[config.mk]
export PLATFORM = ihp-sg13g2
export DESIGN_NAME = note_sequencer
export DESIGN_NICKNAME = d
export VERILOG_FILES = /design/src/rtl/note_sequencer.sv
export SDC_FILE = /design/constraint.sdc
export NUM_CORES = 1
export LEC_CHECK = 0
export ABC_CLOCK_PERIOD_IN_PS = 1500
export BUFFER_PORTS_ARGS = -buffer_cell sg13g2_buf_2
export CELL_PAD_IN_SITES_DETAIL_PLACEMENT = 0
export CELL_PAD_IN_SITES_GLOBAL_PLACEMENT = 1
export CORE_ASPECT_RATIO = 1.75
export CORE_MARGIN = 20
export CORE_UTILIZATION = 41
export DETAILED_ROUTE_END_ITERATION = 16
export PLACE_DENSITY_LB_ADDON = 0.1
export REMOVE_ABC_BUFFERS = 1
export SLEW_MARGIN = 20
export SYNTH_ARGS = -nofsm -noshare
export SYNTH_HDL_FRONTEND = slang
export SYNTH_SLANG_ARGS = --single-unit
[constraint.sdc]
create_clock -name clk -period 1.5 [get_ports clk]
set_input_delay 0.3 -clock clk [delete_from_list [all_inputs] [get_ports clk]]
set_output_delay 0.3 -clock clk [all_outputs]
set_load 0.005 [all_outputs]
[src/rtl/note_sequencer.sv]
// Pattern player: fetches packed note rows from a synchronous pattern memory,
// converts tone/octave to a tracker speed and applies per-tick row effects.
module note_sequencer #(
  parameter int ROWS     = 64,
  parameter int ROWLEN   = $clog2(ROWS),
  parameter int TICKDIV  = 1024,
  parameter int MAXSPEED = 16,
  parameter int SPLEN    = $clog2(MAXSPEED)
) (
  input  logic              clk,
  input  logic              rst,
  input  logic              start,
  input  logic              stop,
  input  logic              loop,
  input  logic [3:0]        ticks_per_row,
  input  logic [ROWLEN-1:0] pat_len,
  output logic              mem_rd,
  output logic [ROWLEN-1:0] mem_addr,
  input  logic [15:0]       mem_data,
  output logic [15:0]       note,
  output logic [SPLEN-1:0]  speed,
  output logic              row_strobe,
  output logic              playing,
  output logic              done
);

  localparam int PSW = (TICKDIV > 1) ? $clog2(TICKDIV) : 1;
  localparam logic [SPLEN-1:0] SPD_MAX = SPLEN'(MAXSPEED - 1);
  localparam logic [SPLEN-1:0] SPD_MIN = SPLEN'(1);

  typedef enum logic [1:0] {
    S_IDLE  = 2'd0,
    S_FETCH = 2'd1,
    S_LOAD  = 2'd2,
    S_PLAY  = 2'd3
  } state_e;

  state_e             state_q, state_d;
  logic [ROWLEN-1:0]  row_q, row_d;
  logic [PSW-1:0]     presc_q, presc_d;
  logic [3:0]         tick_cnt_q, tick_cnt_d;
  logic [15:0]        note_q, note_d;
  logic [4:0]         row_vol_q, row_vol_d;
  logic [SPLEN-1:0]   speed_q, speed_d;
  logic               mem_rd_q, mem_rd_d;
  logic [ROWLEN-1:0]  mem_addr_q, mem_addr_d;
  logic               row_strobe_q, row_strobe_d;
  logic               playing_q, playing_d;
  logic               done_q, done_d;

  logic               tick_s;
  logic               row_end_s;
  logic               last_row_s;
  logic [3:0]         tpr_eff_s;
  logic [6:0]         base_wide_s;
  logic [SPLEN-1:0]   base_speed_s;

  assign tick_s     = (state_q == S_PLAY) && (presc_q == PSW'(TICKDIV - 1));
  assign tpr_eff_s  = (ticks_per_row == 4'd0) ? 4'd1 : ticks_per_row;
  assign row_end_s  = tick_s && (tick_cnt_q == (tpr_eff_s - 4'd1));
  assign last_row_s = (row_q == pat_len);

  // Speed doubles per step of octave[2:1]; clamp to the tracker's range.
  assign base_wide_s  = ({4'd0, mem_data[15:13]} + 7'd1) << mem_data[12:11];
  assign base_speed_s = (base_wide_s > 7'(MAXSPEED - 1)) ? SPD_MAX : base_wide_s[SPLEN-1:0];

  // State register
  always_ff @(posedge clk or posedge rst) begin
    if (rst) state_q <= S_IDLE;
    else     state_q <= state_d;
  end

  // Next-state logic; stop overrides everything outside IDLE
  always_comb begin
    state_d = state_q;
    case (state_q)
      S_IDLE:  state_d = (start && !stop) ? S_FETCH : S_IDLE;
      S_FETCH: state_d = stop ? S_IDLE : S_LOAD;
      S_LOAD:  state_d = stop ? S_IDLE : S_PLAY;
      S_PLAY: begin
        if (stop)                         state_d = S_IDLE;
        else if (row_end_s && last_row_s) state_d = loop ? S_FETCH : S_IDLE;
        else if (row_end_s)               state_d = S_FETCH;
        else                              state_d = S_PLAY;
      end
      default: state_d = S_IDLE;
    endcase
  end

  // Output logic: strobes and memory port registered from the upcoming state
  always_comb begin
    mem_rd_d     = (state_d == S_FETCH);
    mem_addr_d   = (state_d == S_FETCH) ? row_d : mem_addr_q;
    row_strobe_d = (state_q == S_LOAD) && (state_d == S_PLAY);
    playing_d    = (state_d != S_IDLE);
    done_d       = (state_q == S_PLAY) && !stop && row_end_s && last_row_s && !loop;
  end

  // Row, prescaler and effect datapath
  always_comb begin
    row_d      = row_q;
    presc_d    = presc_q;
    tick_cnt_d = tick_cnt_q;
    note_d     = note_q;
    row_vol_d  = row_vol_q;
    speed_d    = speed_q;
    case (state_q)
      S_IDLE: begin
        if (start && !stop) row_d = {ROWLEN{1'b0}};
        else                row_d = row_q;
      end
      S_LOAD: begin
        presc_d    = {PSW{1'b0}};
        tick_cnt_d = 4'd0;
        // An all-zero word is a rest: the previous row keeps playing its effect.
        if (mem_data != 16'h0000) begin
          note_d    = mem_data;
          row_vol_d = mem_data[7:3];
          speed_d   = base_speed_s;
          if (mem_data[2:0] == 3'd4) note_d[7:3] = 5'd0;
          else                       note_d[7:3] = mem_data[7:3];
        end else begin
          note_d = note_q;
        end
      end
      S_PLAY: begin
        presc_d = tick_s ? {PSW{1'b0}} : presc_q + PSW'(1);
        if (tick_s) begin
          tick_cnt_d = tick_cnt_q + 4'd1;
          case (note_q[2:0])
            3'd1: begin
              if (speed_q < SPD_MAX) speed_d = speed_q + SPLEN'(1);
              else                   speed_d = speed_q;
            end
            3'd3: begin
              if (speed_q > SPD_MIN) speed_d = speed_q - SPLEN'(1);
              else                   speed_d = speed_q;
            end
            3'd4: begin
              if (note_q[7:3] < row_vol_q) note_d[7:3] = note_q[7:3] + 5'd1;
              else                         note_d[7:3] = note_q[7:3];
            end
            3'd5: begin
              if (note_q[7:3] != 5'd0) note_d[7:3] = note_q[7:3] - 5'd1;
              else                     note_d[7:3] = note_q[7:3];
            end
            default: speed_d = speed_q;
          endcase
          if (row_end_s) begin
            if (!last_row_s) row_d = row_q + ROWLEN'(1);
            else if (loop)   row_d = {ROWLEN{1'b0}};
            else             row_d = row_q;
          end else begin
            row_d = row_q;
          end
        end else begin
          tick_cnt_d = tick_cnt_q;
        end
      end
      default: row_d = row_q;
    endcase
    if (state_d == S_IDLE) note_d[7:3] = 5'd0;
    else                   row_vol_d   = row_vol_d;
  end

  // Datapath and output registers
  always_ff @(posedge clk or posedge rst) begin
    if (rst) begin
      row_q        <= {ROWLEN{1'b0}};
      presc_q      <= {PSW{1'b0}};
      tick_cnt_q   <= 4'd0;
      note_q       <= 16'h0000;
      row_vol_q    <= 5'd0;
      speed_q      <= {SPLEN{1'b0}};
      mem_rd_q     <= 1'b0;
      mem_addr_q   <= {ROWLEN{1'b0}};
      row_strobe_q <= 1'b0;
      playing_q    <= 1'b0;
      done_q       <= 1'b0;
    end else begin
      row_q        <= row_d;
      presc_q      <= presc_d;
      tick_cnt_q   <= tick_cnt_d;
      note_q       <= note_d;
      row_vol_q    <= row_vol_d;
      speed_q      <= speed_d;
      mem_rd_q     <= mem_rd_d;
      mem_addr_q   <= mem_addr_d;
      row_strobe_q <= row_strobe_d;
      playing_q    <= playing_d;
      done_q       <= done_d;
    end
  end

  assign mem_rd     = mem_rd_q;
  assign mem_addr   = mem_addr_q;
  assign note       = note_q;
  assign speed      = speed_q;
  assign row_strobe = row_strobe_q;
  assign playing    = playing_q;
  assign done       = done_q;

endmodule

Word level (Yosys, flattened, before mapping)
Index checks and enable logic that the tools add are counted.

Flip-flop bits (word level): 57. Input port bits: 31. Output and inout port bits: 30. Logic and storage cells: 107.

Add/subtract/negate cells: 9. Magnitude comparators: 4. Equality and inequality tests: 23. Shift operators: 1. Muxes and demuxes: 34. Reduce and logical (&&, ||, !) cells: 23.

Operator list (count): 2-to-1 mux 6 bit (5); 2-to-1 mux 4 bit (7); 2-to-1 mux 5 bit (5); case mux 4 bit (2 select lines) (3); case mux 10 bit (2 select lines) (1); case mux 5 bit (2 select lines) (2); nonzero test 16 bit (1); case mux 6 bit (2 select lines) (1); AND reduction 6 bit (2); adder 10 x 1 -> 10 bit, second input constant (1); == test 10 bit, second input constant (1); 2-to-1 mux 10 bit (1); 2-to-1 mux 2 bit (5); == test 3 bit, second input constant (3); logical AND 1 bit (9); adder 4 x 1 -> 4 bit, second input constant (2); 2-to-1 mux 8 bit (1); inequality test 4 bit, second input constant (2); case mux 2 bit (4 select lines) (1); subtractor 4 x 1 -> 4 bit, second input constant (2); greater-than comparator 7 x 4 -> 1 bit, second input constant (1); << shifter 4 x 2 -> 7 bit (1); adder 6 x 1 -> 6 bit, second input constant (1); == test 2 bit, second input constant (3); 25 further kinds (33).

Logic depth before layout (Yosys ltp)
Gate-level depths: netlist (run 1).

Word-level depth: 12. Gate-level depth with buffers: 9. Depth with buffers taken out: 7.

Worst setup path after synthesis (run 1)
Ideal clock, no wire load.

Path kind: register to register. Start point: reg presc_q[0]. End point: reg mem_addr_q[0] (netlist: mem_addr[0]). Setup time: 0.122 ns. Data arrival time: 1.504 ns. Required time: 1.378 ns. Path slack: -0.126 ns. Cell stages (with the launch flop): 8. Path buffers: 0. Clock period less this slack: 1.626 ns. Cells stage by stage: dfrbpq_1 and4_2 and4_2 nand4_1 nor4_2 nand2_2 a21oi_2 mux2_1.

Longest elaborated chain between the ends: 8. Elaborated cells between the ends (all ways): 12. Classes of those cells: eq/ne (2); mux (7); reduce/logical (3).

RTL lines: start, declared (RTL line 40) `logic [PSW-1:0] presc_q, presc_d;`; start signal, assigned (RTL line 170) `presc_q <= {PSW{1'b0}};`; start signal, assigned (RTL line 182) `presc_q <= presc_d;`; == test 10 bit * (RTL line 58) `assign tick_s = (state_q == S_PLAY) && (presc_q == PSW'(TICKDIV - 1));`; logical AND 1 bit * (RTL line 58); logical AND 1 bit * (RTL line 60) `assign row_end_s = tick_s && (tick_cnt_q == (tpr_eff_s - 4'd1));`; 2-to-1 mux 2 bit / logical AND 1 bit (equally long branches) (RTL line 83, 82); 2-to-1 mux 2 bit * (RTL line 82) `else if (row_end_s && last_row_s) state_d = loop ? S_FETCH : S_IDLE;`; 2-to-1 mux 2 bit * (RTL line 81) `if (stop) state_d = S_IDLE;`; case mux 2 bit (4 select lines) * (RTL line 76) `case (state_q)`; == test 2 x 1 -> 1 bit *; named net mem_rd_d (RTL line 45) `logic mem_rd_q, mem_rd_d;`; end signal, assigned (RTL line 176) `mem_addr_q <= {ROWLEN{1'b0}};`; end signal, assigned (RTL line 188) `mem_addr_q <= mem_addr_d;`; end, declared (RTL line 46) `logic [ROWLEN-1:0] mem_addr_q, mem_addr_d;`.

Mark *: on every way through the listed nets, which the timed path passes. The rest lies on a longest branch. A chain may end at the register's enable or synchronous reset.

Final worst setup path (run 1)
Start point: reg presc_q[1]. End point: reg mem_addr_q[4] (netlist: mem_addr[4]).

Elaborated cells between the ends (all ways): 12. Classes of those cells: eq/ne (2); mux (7); reduce/logical (3).

RTL lines: == test 10 bit * (RTL line 58); logical AND 1 bit * (RTL line 58); logical AND 1 bit (RTL line 60); 2-to-1 mux 6 bit (RTL line 149) `if (row_end_s) begin`; 2-to-1 mux 6 bit * (RTL line 128) `if (tick_s) begin`; case mux 6 bit (2 select lines) * (RTL line 107) `case (state_q)`; named net row_d[4] (RTL line 39) `logic [ROWLEN-1:0] row_q, row_d;`.

Marked as above.

==> run_results.csv, run 1 <==
group,metric,value,unit
outcome,status,"complete, but fails checks",
outcome,violations,"max-fanout violations",
clock_network,cts_root_buf,"buf_8",
setup_path,path_cells,"and4_2 > buf_8 > nand2_2 > or4_1 > or4_1 > buf_2 > buf_1 > o21ai_1 > mux2_1",
placed_design,io_buffer_count,60,
die,io_pins,61,
drt,drt_first_pass_iters,4,
final_layout,stdcell_count,538,
drt,drt_iter0_drc,182,
synth,ys_types,31,
final_layout,drive_gt1_share,20.6,%
synth,synth_area_per_cell,15.8,um2
final_layout,final_cell_mix,"buf_1, buf_2, dfrbpq_1",
die,fp.dieW,132,um
setup_path,crit_path_max_fanout,6,
timing,fmax,669,MHz
global_routing,grt_pass1_vias,3228,
timing,setup_viol,0,
final_layout,fillers,823,
setup_path,crit_path_top_delay_cell,"or4_1",
power_and_ir_drop,power.leakage,423,nW
final_layout,final_common_cell,"buf_1",
final_layout,diodes,0,
die,core,0.0141,mm2
die,taps,0,
power_and_ir_drop,cell_internal_pwr,0.00433,W
drt,wl,13500,um
drt,num_vias,3183,
placed_design,numPlacedInstances,498,
synth,syn_area,0.00602,mm2
synth,yosysWarnings,1,
setup_path,max_stage_delay,0.23,ns
timing,finClkSkew,0.0127,ns
timing,tightest_slew,0.279,ns
timing,slew_headroom,88.9,%
hold_path,holdCritPathClass,"in2reg",
placed_design,place_ws,-0.0493,ns
timing,setup_ws,0.00591,ns
global_routing,grt_max_degree,17,
global_routing,grt_usage,7.27,%
synth,synth-seq-cells,57,
hold_path,min_from,"stop",
power_and_ir_drop,p_seq_share,46.0,%
power_and_ir_drop,peakVddDrop,8.45,mV
timing,drv_fanout,1,
drt,viasPerCell,5.92,
drt,drc,0,
timing,period_minus_slack,1.49,ns
global_routing,grt_remaining_overflow,0,
setup_path,rrSetupSlack,0.006,ns
clock_network,clock_sink_count,57,
die,die_y,200,um
flow_run,cap_violations,0,
power_and_ir_drop,switching_share,20.0,%
die,start_util,42.6,%
clock_network,cts_tree,"done",
power_and_ir_drop,p_sw,0.00108,W
setup_path,cp.arrival,1.67,ns
final_layout,syn_to_final_growth,33.9,%
timing,hold_viol,0,
power_and_ir_drop,powerDensity,671,mW/mm2
synth,syn_inst,382,
timing,rsz0062_at_grt,"true",
placed_design,routabilityCongestion,0.522,
drt,antenna_left,0,
setup_path,cp-start-kind,"register",
placed_design,hpwl,10500,um
clock_network,clk_path_buf_depth,2,
clock_network,numCtsBuffers,17,
final_layout,final_util,57.0,%
clock_network,clock_latency,0.30,ns
timing,finalCritPeriodShare,99.6,%
drt,wl_per_cell,25.0,um
setup_path,crit_start,"presc_q[1]",
die,row_count,41,
setup_path,crit_type,"reg2reg",
power_and_ir_drop,combPwrFrac,13.4,%
global_routing,antenna_found_initial,0,
power_and_ir_drop,p_clk_share,40.6,%
clock_network,ctsHtreeMaxLevel,4,
setup_path,cp.required,1.68,ns
setup_path,regToRegStartpoint,"presc_q[1]",
clock_network,clk_pin_slew,0.03,ns
synth,synth-seq-area-share,46.4,%
setup_path,crit_top_cell,"or4_1",
final_layout,nets,564,
die,design.die.area,0.0264,mm2
setup_path,end_kind,"register",
global_routing,grt_pass1_wl,20900,um
timing,drv_slew,0,
[synth_stat cells]
master	n	area (um2)
dfrbpq_1	57	2790
o21ai_1	49	445
inv_1	31	169
nor2_1	31	225
nand2_1	29	210
mux2_1	25	454
nand3_1	18	163
a22oi_1	17	184
nand2b_1	15	136
nor3_1	14	127
buf_1	12	87.1
xnor2_1	10	145
a21oi_1	9	81.6
xor2_1	8	116
a221oi_1	7	102
nor2b_1	7	63.5
or2_1	6	54.4
a21o_1	5	63.5
and2_1	5	45.4
nand3b_1	5	63.5
nand4_1	5	54.4
nor4_1	4	43.5
and4_1	2	29.0
and4_2	2	32.7
or3_1	2	25.4
or4_1	2	29.0
a21oi_2	1	14.5
and3_1	1	12.7
nand2_2	1	10.9
nor3_2	1	16.3
nor4_2	1	21.8
[timing repair]
action                                  CTS  global route
setup buffers                             6            10
hold buffers                              0             0
endpoints found under the setup margin   14            24
cloned                                    0             0
gates resized for setup                   6            14
pin swaps                                11            14
[routing by layer]
layer | wire length, um | part of all wire (%) | GRT usage, % | up-vias
Metal4 | 336 | 2.5 | 0.0364 | 0
Metal1 | - | - | - | 1703
Metal2 | 8000 | 59 | 20.8 | 1422
Metal3 | 5110 | 38 | 9.82 | 58
Metal5 | 0 | 0 | 0 | -
[registers in the layout, indices dropped and copies added (netlist names), 2 cells and up]
register and cells:
note 16, presc_q 10, mem_addr 6, row_q 6
row_vol_q 5, speed 4, tick_cnt_q 4, state_q 2
[power by group through the flow]
stage,registers [W],logic [W],clock network (W)
5_1_grt,0.00252,0.000806,0.00231
3_5_place_dp,0.00251,0.000714,0
6_report,0.00249,0.000724,0.00220
2_1_floorplan,0.00249,0.000378,0
4_1_cts,0.00249,0.000718,0.00223
3_3_place_gp,0.00250,0.000699,0
[cell families (layout without fill, tap and decap cells)]
group / after synthesis / in the layout / share of synthesized area, %
compound gates: 88 / 88 / 14.8
xor+xnor: 18 / 18 / 4.34
buf+inv: 43 / 199 / 4.25
flops: 57 / 57 / 46.4
mux: 25 / 25 / 7.54
simple gates: 151 / 151 / 22.7
[final timing paths]
| kind | endpoint | cells after the start |
|---|---|---|
| min reg2reg | note[12] | 2 |
| min | state_q[0] | 2 |
| max | mem_addr[4] | 9 |
| max reg2reg | mem_addr[4] | 9 |
| max in group asynchronous | note[7] | 4 |
| min in group asynchronous | speed[1] | 2 |
[through the flow]
step	area, um2	TNS, ns	hold WS, ns	power (W)
2_1_floorplan	5930	-10.07	0.270	0.00287
6_report	8060	0	0.180	0.00541
4_1_cts	7920	-0.0891	0.162	0.00544
3_5_place_dp	7050	-0.378	0.279	0.00322
5_1_grt	8060	-0.793	0.160	0.00563
3_3_place_gp	7050	-0.161	0.276	0.00320
[worst max-delay path: cells and delay by family (launching register included)]
family          cells  cell delay [ns]
simple gates        4             0.67
buf+inv             3             0.27
flops               1             0.18
compound gates      1             0.13
mux                 1             0.12
[final cells by class]
cell class / instances / area, um2 / area share, %
inverters: 31 / 171 / 2.12
clock buffers: 17 / 749 / 9.30
flip-flops and latches: 57 / 2790 / 34.7
clock inverters: 7 / 38.1 / 0.473
repair buffers: 144 / 1280 / 15.9
multi-input cells: 282 / 3030 / 37.6
(Power assumes the default switching activity.)
==> run 2, diff against run 1 <==
CORE_ASPECT_RATIO = not set   (was 1.75)
==> run 2 against run 1 <==
The run ends with max-fanout violations, negative setup slack unresolved. First-iteration DRC count is 34% lower. Largest cell class unchanged. Routed wire length fell by 7.8%. Worst hold slack worse by 0.027 ns.
==> run_results.csv, run 2 (synthesized netlist as in run 1, its figures left out) <==
group,metric,value,unit
final_layout,syn_to_final_growth,25.0,%
setup_path,max_stage_delay,0.19,ns
die,design.die.area,0.0260,mm2
die,fp.dieW,161,um
clock_network,clock_sink_count,57,
final_layout,final-seq-area,0.00279,mm2
setup_path,crit_type,"reg2reg",
final_layout,largest_reg_flops,16,
timing,rsz0062_at_grt,"true",
setup_path,cp.arrival,1.76,ns
power_and_ir_drop,power.leakage,449,nW
die,die_y,161,um
global_routing,grt_usage,6.67,%
die,start_util,42.5,%
flow_run,cap_violations,0,
setup_path,crit_family,"simple AND/OR/NAND/NOR gates",
final_layout,diodes,0,
clock_network,clk_path_buf_depth,2,
placed_design,io_buffer_count,60,
final_layout,final_common_cell,"buf_2",
drt,wl,12400,um
timing,slew_headroom,89.5,%
final_layout,final_util,53.1,%
setup_path,crit_path_top_delay_cell,"dfrbpq_2",
setup_path,crit_path_max_fanout,7,
final_layout,multiInputGateArea,0.00302,mm2
setup_path,end_kind,"register",
die,core,0.0142,mm2
clock_network,clock_latency,0.33,ns
power_and_ir_drop,powerDensity,595,mW/mm2
setup_path,cp-start-kind,"register",
clock_network,cts_root_buf,"buf_4",
global_routing,grt_max_degree,17,
drt,drt-metal2-wl,6600,um
drt,viasPerCell,5.98,
timing,finClkSkew,0.00425,ns
outcome,status,"complete, but fails checks",
placed_design,hpwl,9760,um
die,taps,0,
timing,hold_viol,0,
setup_path,cp_num_buf_inv,2,
power_and_ir_drop,total_power,0.00447,W
setup_path,cp.required,1.71,ns
outcome,violations,"max-fanout violations, negative setup slack",
timing,period_minus_slack,1.54,ns
drt,drc,0,
timing,finalCritPeriodShare,103,%
drt,dr_wl_metal4,165,um
timing,drv_fanout,1,
clock_network,cts_tree,"done",
timing,fmax,648,MHz
timing,tightest_slew,0.263,ns
drt,num_vias,3080,
clock_network,ctsHtreeMaxLevel,4,
power_and_ir_drop,peakVddDrop,5.13,mV
drt,dr_wl_metal3,5630,um
drt,antenna_left,0,
clock_network,clk_pin_slew,0.03,ns
final_layout,drive_gt1_share,21.2,%
global_routing,grt_remaining_overflow,0,
die,io_pins,61,
clock_network,numCtsBuffers,17,
timing,setup_ws,-0.0436,ns
die,row_count,31,
setup_path,path_cells,"and4_2 > and4_2 > nand4_1 > nor4_2 > buf_1 > nand2_2 > a21oi_2 > buf_8 > mux2_1",
hold_path,holdCritPathClass,"in2reg",
final_layout,nets,541,
final_layout,fillers,861,
global_routing,grt_pass1_wl,19700,um
setup_path,crit_top_cell,"and4_2",
timing,drv_slew,0,
drt,drt_first_pass_iters,4,
global_routing,antenna_found_initial,0,
placed_design,routabilityCongestion,0.545,
timing,setup_viol,6,
drt,drt_iter0_drc,120,
drt,wl_per_cell,24.1,um
global_routing,grt_pass1_vias,3146,
final_layout,final_cell_mix,"buf_2, dfrbpq_1, o21ai_1",
drt,top_layer,"Metal4",
run 2: what timing repair did:
action	in CTS	in global routing
gates resized for setup	3	14
hold buffers	0	0
setup buffers	0	5
setup endpoints to repair	4	20
pin swaps	0	11
run 2: layout make-up:
type | count | share of cell area (%)
Multi-Input combinational cell | 282 | 40.1
Sequential cell | 57 | 37.1
Timing Repair Buffer | 121 | 14.8
Clock buffer | 17 | 5.21
Inverter | 31 | 2.24
Clock inverter | 7 | 0.507
run 2: where the power goes:
group / switching [W] / internal (W) / total (W)
Clock: 0.000464 / 0.000815 / 0.00128
Combinational: 0.000341 / 0.000364 / 0.000705
Sequential: 0.000137 / 0.00235 / 0.00249
run 2: per-layer routing:
| metal | vias up | track usage [%] |
|---|---|---|
| Metal3 | 44 | 10.8 |
| Metal5 | - | 0 |
| Metal2 | 1387 | 16.5 |
| Metal4 | 0 | 0 |
| Metal1 | 1649 | - |
run 2: through the flow:
stage | setup TNS (ns) | hold slack [ns] | setup slack (ns) | std cells | cell area [um2]
after floorplan | -10.07 | 0.270 | -0.514 | 370 | 5930
after global routing | -1.35 | 0.143 | -0.139 | 515 | 7520
after CTS | 0 | 0.146 | 0.00404 | 510 | 7420
after global placement | -0.203 | 0.274 | -0.0316 | 486 | 6960
after detailed placement | -0.319 | 0.281 | -0.0607 | 486 | 6960
final | -0.232 | 0.154 | -0.0436 | 515 | 7520
run 2: path summary, 6_finish.rpt:
| path | cells past startpoint | slack [ns] | endpoint | startpoint |
|---|---|---|---|---|
| setup / recovery | 9 | -0.04 | mem_addr[3] | presc_q[1] |
| hold / removal | 2 | 0.15 | state_q[0] | stop |
| setup reg to reg | 9 | -0.04 | mem_addr[3] | presc_q[1] |
| hold reg to reg | 2 | 0.28 | note[11] | note[11] |
| max in group asynchronous | 4 | 0.86 | note[0] | rst |
| min in group asynchronous | 2 | 0.35 | mem_addr[1] | rst |
